==> src/rtl/pkg_match_monitor.sv <==
// pkg_match_monitor
// Registered pattern monitor for a sampled data bus. Each valid word is
// compared under a mask against a constant; a per-sample match flag, the
// current run of consecutive matches, a saturating total of matches and a
// sticky alarm (raised when a run reaches THRESHOLD) are registered.
//
// Ports:
//   clk        rising-edge clock
//   rst_n      asynchronous active-low reset
//   in_valid   in_data carries a sample this cycle
//   in_data    sampled data word (WIDTH bits)
//   clear      synchronous clear of counters, state and alarm (beats in_valid)
//   match      registered: last accepted sample matched
//   run_len    consecutive-match count, saturating
//   hit_count  total matches since reset/clear, saturating
//   alarm      sticky: a run reached THRESHOLD
//   state      debug view of the FSM: 0 IDLE, 1 RUN, 2 ALARM
//   id_code    constant identification code
module pkg_match_monitor #(
  parameter int               WIDTH       = 6,
  parameter logic [WIDTH-1:0] MATCH_VALUE = WIDTH'(6'h03),
  parameter logic [WIDTH-1:0] MATCH_MASK  = '1,
  parameter int               CNT_WIDTH   = 4,
  parameter int               THRESHOLD   = 4,
  parameter logic [1:0]       ID_CODE     = 2'h1
) (
  input  logic                 clk,
  input  logic                 rst_n,
  input  logic                 in_valid,
  input  logic [WIDTH-1:0]     in_data,
  input  logic                 clear,
  output logic                 match,
  output logic [CNT_WIDTH-1:0] run_len,
  output logic [CNT_WIDTH-1:0] hit_count,
  output logic                 alarm,
  output logic [1:0]           state,
  output logic [1:0]           id_code
);

  typedef enum logic [1:0] {
    IDLE  = 2'd0,
    RUN   = 2'd1,
    ALARM = 2'd2
  } state_t;

  localparam logic [CNT_WIDTH-1:0] CNT_MAX  = '1;
  localparam logic [CNT_WIDTH:0]   THRESH_W = (CNT_WIDTH+1)'(THRESHOLD);

  state_t               state_reg, state_next;
  logic                 match_reg, match_next;
  logic                 alarm_reg, alarm_next;
  logic [CNT_WIDTH-1:0] run_len_reg, run_len_next;
  logic [CNT_WIDTH-1:0] hit_count_reg, hit_count_next;

  logic                 hit;
  logic [CNT_WIDTH:0]   run_inc;   // one bit wider so the threshold test never wraps
  logic [CNT_WIDTH-1:0] run_sat;
  logic [CNT_WIDTH-1:0] hit_sat;

  always_comb begin
    hit     = ((in_data ^ MATCH_VALUE) & MATCH_MASK) == '0;
    run_inc = {1'b0, run_len_reg} + {{CNT_WIDTH{1'b0}}, 1'b1};
    run_sat = (run_len_reg == CNT_MAX) ? CNT_MAX : run_len_reg + 1'b1;
    hit_sat = (hit_count_reg == CNT_MAX) ? CNT_MAX : hit_count_reg + 1'b1;
  end

  always_ff @(posedge clk or negedge rst_n) begin
    if (!rst_n) begin
      state_reg     <= IDLE;
      match_reg     <= 1'b0;
      alarm_reg     <= 1'b0;
      run_len_reg   <= '0;
      hit_count_reg <= '0;
    end else begin
      state_reg     <= state_next;
      match_reg     <= match_next;
      alarm_reg     <= alarm_next;
      run_len_reg   <= run_len_next;
      hit_count_reg <= hit_count_next;
    end
  end

  always_comb begin
    state_next     = state_reg;
    match_next     = 1'b0;
    run_len_next   = run_len_reg;
    hit_count_next = hit_count_reg;

    if (clear) begin
      // The sample presented alongside clear is deliberately dropped.
      state_next     = IDLE;
      run_len_next   = '0;
      hit_count_next = '0;
    end else begin
      // Counters follow the live data in every state, including ALARM.
      if (in_valid) begin
        match_next = hit;
        if (hit) begin
          run_len_next   = run_sat;
          hit_count_next = hit_sat;
        end else begin
          run_len_next = '0;
        end
      end

      case (state_reg)
        IDLE, RUN: begin
          if (in_valid) begin
            if (!hit)                   state_next = IDLE;
            else if (run_inc >= THRESH_W) state_next = ALARM;
            else                        state_next = RUN;
          end
        end
        ALARM:   state_next = ALARM;
        default: state_next = IDLE;   // encoding 3 recovers on the next clock
      endcase
    end

    // Registered alongside the state so it rises on the same edge as run_len.
    alarm_next = (state_next == ALARM);
  end

  assign match     = match_reg;
  assign run_len   = run_len_reg;
  assign hit_count = hit_count_reg;
  assign alarm     = alarm_reg;
  assign state     = state_reg;
  assign id_code   = ID_CODE;

endmodule
==> config.mk <==
export PLATFORM = ihp-sg13g2
export DESIGN_NAME = pkg_match_monitor
export DESIGN_NICKNAME = d
export VERILOG_FILES = /design/src/rtl/pkg_match_monitor.sv
export SDC_FILE = /design/constraint.sdc
export NUM_CORES = 1
export LEC_CHECK = 0
export ABC_AREA = 1
export BUFFER_PORTS_ARGS = -buffer_cell sg13g2_buf_2
export CAP_MARGIN = 20
export CORE_AREA = 17 17 80 83
export CTS_CLUSTER_DIAMETER = 100
export DETAILED_ROUTE_END_ITERATION = 12
export DIE_AREA = 0 0 97 100
export GPL_ROUTABILITY_DRIVEN = 0
export GPL_TIMING_DRIVEN = 0
export PLACE_DENSITY = 0.63
export SLEW_MARGIN = 20
export SYNTH_ARGS = -nofsm -noshare
export SYNTH_HDL_FRONTEND = slang
export SYNTH_SLANG_ARGS = --single-unit
==> constraint.sdc <==
create_clock -name clk -period 2.3 [get_ports clk]
set_clock_uncertainty 0.2 [all_clocks]
set_input_delay 0.23 -clock clk [delete_from_list [all_inputs] [get_ports clk]]
set_output_delay 0.23 -clock clk [all_outputs]
set_load 0.01 [all_outputs]
==> results.py, run 1 <==
metrics = {
    "worst_setup_path": {
        "required_ns": 2.15,
        "criticalPathCategory": "register to register",
        "worst_path_max_delay_cell": "dfrbpq_1",
        "cp.depth": 6,
        "max_stage_delay_ns": 0.24,
        "arrival_ns": 0.89,
        "path_common_cell": "nand2_1",
        "start_kind": "register",
        "cp_cell_sequence": "nand2_1 -> nor2_1 -> nand2_1 -> nand2_1 -> nand2_1 -> nand2_1",
        "path_buf_inv": 0,
        "r2r_cells": 6,
        "critical_path.top_delay_family": "simple AND/OR/NAND/NOR gates",
        "cp_max_fo": 5,
        "critPathCaptureType": "register",
    },
    "grt": {
        "grt_antenna_before_repair": 0,
        "use_metal3": 0.0536,
        "gr-total-overflow": 0,
        "use_metal4": 0,
        "grt_pass1_vias": 641,
        "grt_usage": 0.0367,
        "grt_pass1_wl_um": 3880,
        "grt.busiest_layer": "Metal2",
        "grtUsagemetal2": 0.100,
        "grt_max_degree": 9,
    },
    "routing": {
        "first_pass_iters": 4,
        "wl_per_cell_um": 19.6,
        "ant_nets": 0,
        "viasPerCell": 5.19,
        "drt-initial-drc-count": 29,
        "route.vias.total": 612,
        "drc": 0,
        "drt_wl_total_um": 2310,
    },
    "logic_synthesis": {
        "synth.most_common_cell": "nand2_1",
        "syn_inst": 92,
        "syn_area_um2": 1190,
        "synth_nets": 102,
        "yosysTopAreaCell": "dfrbpq_1",
        "yosys.cell_types.count": 19,
        "yosysSeqAreaShare": 0.453,
        "ys_top_cells_by_count": "nand2_1 (29), dfrbpq_1 (11), inv_1 (11), nor2_1 (9), nand3_1 (6)",
        "synth.yosys.warnings": 1,
        "ys.flop_type": "dfrbpq_1",
        "synth_top_area_frac": 0.453,
        "syn_area_per_cell_um2": 12.9,
        "ys_top_cells_by_area": "dfrbpq_1 (45%), nand2_1 (18%), nor2_1 (5.5%)",
        "synth.ff_latch_count": 11,
    },
    "clocking": {
        "cts.path.max_buffers": 2,
        "cts_root_buffer": "buf_2",
        "hold_buffers": 0,
        "cts_resized": 0,
        "cts.sinks": 11,
        "cts_setup_buffers": 0,
        "clock_latency_ns": 0.17,
        "cts_tree": "done",
        "cts_made_buffers": 3,
        "cts_max_level": 1,
        "clk_pin_slew_ns": 0.07,
    },
    "timing": {
        "max_freq_ghz": 0.960,
        "post-route-period-util": 0.453,
        "min_period_ns": 1.04,
        "final-hold-violation-count": 0,
        "drv_fanout": 0,
        "max-slew-margin-rel": 0.907,
        "setup_viol": 0,
        "tightestPinTransition_ns": 0.233,
        "rsz0062_at_grt": "no",
        "drv_slew": 0,
        "tns_ns": 0,
    },
    "hold_path": {
        "whs_path_depth": 2,
        "worstHoldPathType": "input pin to register",
    },
    "floorplan": {
        "ioPinCount": 24,
        "rows": 16,
        "num_tap_cells": 0,
        "start_util": 0.315,
        "die_w_um": 97,
        "dieArea_um2": 9700,
        "die_h_um": 100,
        "fp.coreArea_um2": 3770,
    },
    "final_layout": {
        "area_delta_synth_final_pct": 19.4,
        "diodes": 0,
        "fin_nets": 129,
        "drive_gt1_frac": 0.280,
        "fillers": 249,
        "finalInstanceArea_um2": 1420,
    },
    "place": {
        "dpl_cell_area_um2": 1390,
        "port_buffers": 21,
        "hpwl_um": 1920,
    },
    "pwr": {
        "cellPowerDensity_nw_per_um2": 244,
        "peakVddDrop_v": 0.00152,
        "p_leak_nw": 152,
    },
    "outcome": {
        "status": "completed",
    },
    "job": {
        "cap_viol_max_count": 0,
    },
}
==> layout make-up <==
type	instances	area [um^2]	area share
sequential	11	539	0.380
timing repair buffer	22	198	0.139
tie	2	14.5	0.0102
clock buffer	3	27.2	0.0192
multi-input combinational	62	528	0.372
buffer	3	21.8	0.0153
inverter	14	85.3	0.0601
clock inverter	1	5.44	0.00384
==> stage by stage <==
| stage | power (mW) | hold WS (ns) | util | worst slack [ns] | instances |
|---|---|---|---|---|---|
| after CTS | 0.348 | 0.0123 | 0.376 | 1.26 | 118 |
| after floorplan | 0.270 | 0.0827 | - | 1.37 | 92 |
| after global placement | 0.280 | 0.105 | 0.365 | 1.21 | 113 |
| after global routing | 0.356 | 0.0123 | 0.376 | 1.16 | 118 |
| after detailed placement | 0.282 | 0.123 | 0.367 | 1.19 | 114 |
| final | 0.346 | 0.0136 | 0.376 | 1.26 | 118 |
==> per-layer routing <==
layer | vias up | wire length, um
Metal1 | 336 | -
Metal4 | 0 | 63
Metal5 | - | 0
Metal2 | 263 | 1310
Metal3 | 13 | 940
==> where the power goes <==
part | total, mW | switching [mW] | internal, mW
clock network | 0.0693 | 0.0418 | 0.0275
registers | 0.256 | 0.000243 | 0.256
logic | 0.0200 | 0.0124 | 0.00766
==> worst reg2reg max path, stage delays in order (launching register included) <==
cell	delay [ns]
dfrbpq_1	0.24
nand2_1	0.11
nor2_1	0.14
nand2_1	0.10
nand2_1	0.05
nand2_1	0.05
nand2_1	0.03
==> path summary, 6_finish.rpt <==
kind                            start      endpoint  slack (ns)
hold / removal                  clear  hit_count[3]        0.01
hold reg to reg            run_len[1]    run_len[1]        0.14
max in group asynchronous       rst_n    run_len[2]        1.54
min in group asynchronous       rst_n    run_len[1]        0.06
setup / recovery           run_len[0]    run_len[0]        1.26
setup reg to reg           run_len[0]    run_len[0]        1.26
==> placed cells by master (no fill, tap or decap), drive strengths merged, types with 2 or more instances in the layout <==
master	n
a21oi	5
buf	28
dfrbpq	11
inv	15
nand2	32
nand3	6
nor2	11
o21ai	2
xnor2	2
==> kinds of logic (layout without fill, tap and decap cells) <==
| family | Yosys count | count (layout) | share of synthesized area |
|---|---|---|---|
| buffers and inverters | 17 | 43 | 0.0901 |
| AO/OA/AOI/OAI | 8 | 8 | 0.0641 |
| XOR/XNOR | 2 | 2 | 0.0244 |
| AND/OR/NAND/NOR | 52 | 52 | 0.356 |
| flip-flops | 11 | 11 | 0.453 |
| other | 2 | 2 | 0.0122 |
(Power assumes the default switching activity.)
==> inputs of run 2 (changes only) <==
- clock period: 2.3 -> 1 ns (I/O delays scaled with it)
==> results.py, run 2 (synthesis results as in run 1) <==
metrics = {
    "outcome": {
        "status": "finished with violations",
        "failed_checks": "hold timing",
    },
    "clocking": {
        "cts.path.max_buffers": 2,
        "cts_made_buffers": 3,
        "cts_max_level": 1,
        "clk_pin_slew_ns": 0.07,
        "cts.sinks": 11,
        "cts_root_buffer": "buf_2",
        "clock_latency_ns": 0.16,
        "hold_buffers": 5,
        "cts_tree": "done",
    },
    "worst_setup_path": {
        "regToRegSetupSlack_ns": 0.07,
        "required_ns": 0.86,
        "rr_endpoint": "hit_count[1]",
        "r2r_cells": 5,
        "arrival_ns": 0.79,
        "criticalPathCategory": "register to register",
        "r2r-start": "hit_count[1]",
        "cp_max_fo": 5,
        "critPathCaptureType": "register",
        "start_kind": "register",
    },
    "routing": {
        "viasPerCell": 5.09,
        "drt-metal2-wl_um": 1450,
        "first_pass_iters": 4,
        "wl_per_cell_um": 18.8,
        "route.vias.total": 672,
        "drt_wl_total_um": 2490,
        "ant_nets": 0,
        "wl_metal3_um": 988,
        "wl_metal4_um": 50,
        "drt-initial-drc-count": 64,
        "drc": 0,
    },
    "floorplan": {
        "num_tap_cells": 0,
        "ioPinCount": 24,
        "rows": 16,
        "start_util": 0.315,
        "die_h_um": 100,
        "fp.coreArea_um2": 3770,
        "dieArea_um2": 9700,
        "die_w_um": 97,
    },
    "timing": {
        "fin_ws_ns": 0.0731,
        "final-hold-violation-count": 1,
        "max-slew-margin-rel": 0.906,
        "max_freq_ghz": 1.08,
        "setup_viol": 0,
        "min_period_ns": 0.927,
        "hold_ws_ns": -0.0428,
        "tns_ns": 0,
        "rsz0062_at_grt": "yes",
        "drv_slew": 0,
        "post-route-period-util": 0.927,
        "drv_fanout": 0,
        "tightestPinTransition_ns": 0.237,
    },
    "place": {
        "hpwl_um": 1920,
        "dp_slack_ns": -0.0126,
        "placed_cells": 114,
        "port_buffers": 21,
    },
    "hold_path": {
        "worstHoldPathType": "input pin to register",
        "whs_path_depth": 4,
        "hold_start": "in_data[2]",
        "min_delay_worst_endpoint": "hit_count[3]",
    },
    "final_layout": {
        "mostFrequentLayoutCells": "nand2_1 (28), buf_2 (24), inv_1 (12), buf_1 (12), nor2_1 (8)",
        "final_common_cell": "nand2_1",
        "diodes": 0,
        "drive_gt1_frac": 0.311,
        "area_delta_synth_final_pct": 33.4,
        "fin_nets": 143,
        "fin_cells": 132,
    },
    "grt": {
        "gr-total-overflow": 0,
        "grt_pass1_vias": 673,
        "grt_usage": 0.0379,
        "grt_antenna_before_repair": 0,
        "grt_pass1_wl_um": 4040,
        "grt_max_degree": 9,
    },
    "job": {
        "cap_viol_max_count": 0,
    },
    "pwr": {
        "peakVddDrop_v": 0.00459,
        "p_leak_nw": 142,
        "cellPowerDensity_nw_per_um2": 510,
    },
}
==> run 2: cell count changes in the layout (fill, tap and decap cells not counted), sizes merged <==
cell / change
dlygate4sd2: +2
dlygate4sd3: +3
buf: +9
==> run 2: through the flow <==
step	power (mW)	util	area, um^2
detailed placement	0.648	0.367	1390
floorplan	0.620	-	1190
global placement	0.645	0.365	1380
global route	0.832	0.420	1590
finish	0.809	0.420	1590
CTS	0.811	0.402	1520
==> run 2: worst max-delay path, stage by stage (launching register included) <==
cell and delay [ns]:
dfrbpq_2 0.22, nand3_1 0.10, buf_4 0.10, o21ai_1 0.08, nand2_1 0.07, nand2_1 0.04
==> run 2: where the power goes <==
group / total [mW] / switching (mW) / internal [mW]
sequential: 0.591 / 0.000445 / 0.590
combinational: 0.0572 / 0.0301 / 0.0271
clock: 0.161 / 0.0973 / 0.0632
==> run 2: routing by layer <==
layer | GRT usage | vias up | part of all wire
Metal1 | - | 364 | -
Metal2 | 0.104 | 294 | 0.58
Metal3 | 0.0551 | 14 | 0.40
Metal4 | 0 | 0 | 0.020
Metal5 | 0 | - | 0
==> run 2: how the worst max path moves through the flow <==
| stage | startpoint | endpoint | depth (start not counted) |
|---|---|---|---|
| floorplan | run_len[0] | run_len[0] | 6 |
| global placement | run_len[0] | run_len[0] | 6 |
| detailed placement | run_len[0] | run_len[0] | 6 |
| CTS | run_len[0] | run_len[0] | 6 |
| global route | hit_count[1] | hit_count[1] | 5 |
| finish | hit_count[1] | hit_count[1] | 5 |
==> run 2: final cells by class <==
| type | count | area, um^2 |
|---|---|---|
| Buffer | 3 | 21.8 |
| Clock buffer | 3 | 27.2 |
| Clock inverter | 1 | 5.44 |
| Fill cell | 245 | 2190 |
| Inverter | 14 | 85.3 |
| Multi-Input combinational cell | 62 | 535 |
| Sequential cell | 11 | 548 |
| Tie cell | 2 | 14.5 |
| Timing Repair Buffer | 36 | 348 |
==> run 2: what timing repair did <==
item | in CTS | in global routing
pin swaps | 1 | 2
resized for setup | 1 | 8
endpoints found under the hold margin | 8 | 1
endpoints found under the setup margin | 5 | 8
gates cloned | 0 | 0
setup buffers | 1 | 8
==> inputs of run 3 (changes only) <==
- CTS_BUF_LIST: unset -> sg13g2_buf_4
==> results.py, run 3 (synthesis results as in run 1) <==
metrics = {
    "worst_setup_path": {
        "criticalPathCategory": "input pin to register",
        "required_ns": 0.85,
        "r2r_cells": 5,
        "critPathCaptureType": "register",
        "startpoint": "clear",
        "r2r-start": "hit_count[1]",
        "cp_max_fo": 3,
        "arrival_ns": 0.77,
        "regToRegSetupSlack_ns": 0.09,
        "rr_endpoint": "hit_count[1]",
        "start_kind": "input pin",
    },
    "floorplan": {
        "die_h_um": 100,
        "die_w_um": 97,
        "dieArea_um2": 9700,
        "fp.coreArea_um2": 3770,
        "ioPinCount": 24,
        "rows": 16,
        "num_tap_cells": 0,
        "start_util": 0.315,
    },
    "grt": {
        "grt_pass1_vias": 675,
        "grt_usage": 0.0384,
        "gr-total-overflow": 0,
        "grt_max_degree": 9,
        "grtUsagemetal2": 0.106,
        "grt_pass1_wl_um": 4100,
        "grt.busiest_layer": "Metal2",
        "grt_antenna_before_repair": 0,
        "use_metal3": 0.0555,
        "use_metal4": 0,
    },
    "pwr": {
        "finalPower_uw": 869,
        "p_leak_nw": 142,
        "cellPowerDensity_nw_per_um2": 540,
        "peakVddDrop_v": 0.00500,
    },
    "job": {
        "cap_viol_max_count": 0,
    },
    "final_layout": {
        "drive_gt1_frac": 0.321,
        "fin_nets": 142,
        "diodes": 0,
        "finalInstanceArea_um2": 1610,
        "mostFrequentLayoutCells": "nand2_1 (28), buf_2 (21), inv_1 (12)",
        "area_delta_synth_final_pct": 35.4,
        "final_common_cell": "nand2_1",
        "fillers": 244,
    },
    "routing": {
        "drc": 0,
        "route.vias.total": 671,
        "wl_per_cell_um": 19.1,
        "drt-initial-drc-count": 85,
        "viasPerCell": 5.12,
        "ant_nets": 0,
        "first_pass_iters": 4,
        "drt_wl_total_um": 2500,
    },
    "timing": {
        "rsz0062_at_grt": "yes",
        "tns_ns": 0,
        "hold_ws_ns": -0.0425,
        "final-hold-violation-count": 1,
        "post-route-period-util": 0.919,
        "drv_slew": 0,
        "drv_fanout": 0,
        "min_period_ns": 0.919,
        "max-slew-margin-rel": 0.908,
        "setup_viol": 0,
        "fin_ws_ns": 0.0805,
        "max_freq_ghz": 1.09,
        "tightestPinTransition_ns": 0.232,
    },
    "clocking": {
        "cts.path.max_buffers": 2,
        "cts_tree": "done",
        "cts_made_buffers": 3,
        "cts_root_buffer": "buf_4",
        "cts.sinks": 11,
        "clock_latency_ns": 0.17,
        "cts_max_level": 1,
        "clk_pin_slew_ns": 0.05,
        "hold_buffers": 6,
    },
    "hold_path": {
        "whs_path_depth": 4,
        "worstHoldPathType": "input pin to register",
        "hold_start": "in_data[2]",
        "min_delay_worst_endpoint": "hit_count[3]",
    },
    "place": {
        "dp_slack_ns": -0.0126,
        "hpwl_um": 1920,
        "port_buffers": 21,
        "dpl_cell_area_um2": 1390,
    },
    "outcome": {
        "failed_checks": "hold timing",
        "status": "finished with violations",
    },
}
## run 3: changes by cell type in the layout (fill, tap and decap cells not counted), sizes merged
cell / before / now
dlygate4sd3: 3 / 5
buf: 37 / 35
dlygate4sd2: 2 / 1
## run 3: through the flow
step | util | instances
after detailed placement | 0.367 | 114
after floorplan | - | 92
final | 0.426 | 131
after global placement | 0.365 | 113
after global routing | 0.426 | 131
after CTS | 0.411 | 125
## run 3: area by class of cell
type,count,area [um^2],area share
buffer,3,21.8,0.0135
clock inverter,1,5.44,0.00338
sequential,11,548,0.340
tie,2,14.5,0.00902
timing repair buffer,35,352,0.219
inverter,14,85.3,0.0530
multi-input combinational,62,539,0.335
clock buffer,3,43.5,0.0271
## run 3: worst max-delay path by stage
stage | end | slack [ns] | cells past startpoint
final | run_len[3] | 0.08 | 5
after global placement | run_len[0] | 0.03 | 6
after detailed placement | run_len[0] | -0.01 | 6
after global routing | hit_count[0] | -0.01 | 5
after CTS | run_len[0] | 0.01 | 6
after floorplan | run_len[0] | 0.07 | 6
## run 3: timing repair
action	in CTS	in global routing
setup buffers	1	6
gates resized for setup	1	8
setup endpoints to repair	3	8
hold endpoints to repair	7	1
pin swaps	1	3
## run 3: layer usage
layer	vias up	part of all wire	wire length, um
Metal5	-	0.0024	6
Metal4	2	0.028	69
Metal2	291	0.58	1450
Metal1	363	-	-
Metal3	15	0.39	970
## run 3: worst max-delay path: stages
cell,delay (ns)
buf_2,0.07
nor2_2,0.07
dlygate4sd3_1,0.40
nand2_1,0.05
a21oi_1,0.07
## run 3: report_power, final
| part | switching, mW | internal (mW) |
|---|---|---|
| sequential | 0.000447 | 0.595 |
| combinational | 0.0305 | 0.0301 |
| clock | 0.0994 | 0.113 |
| total | 0.130 | 0.738 |
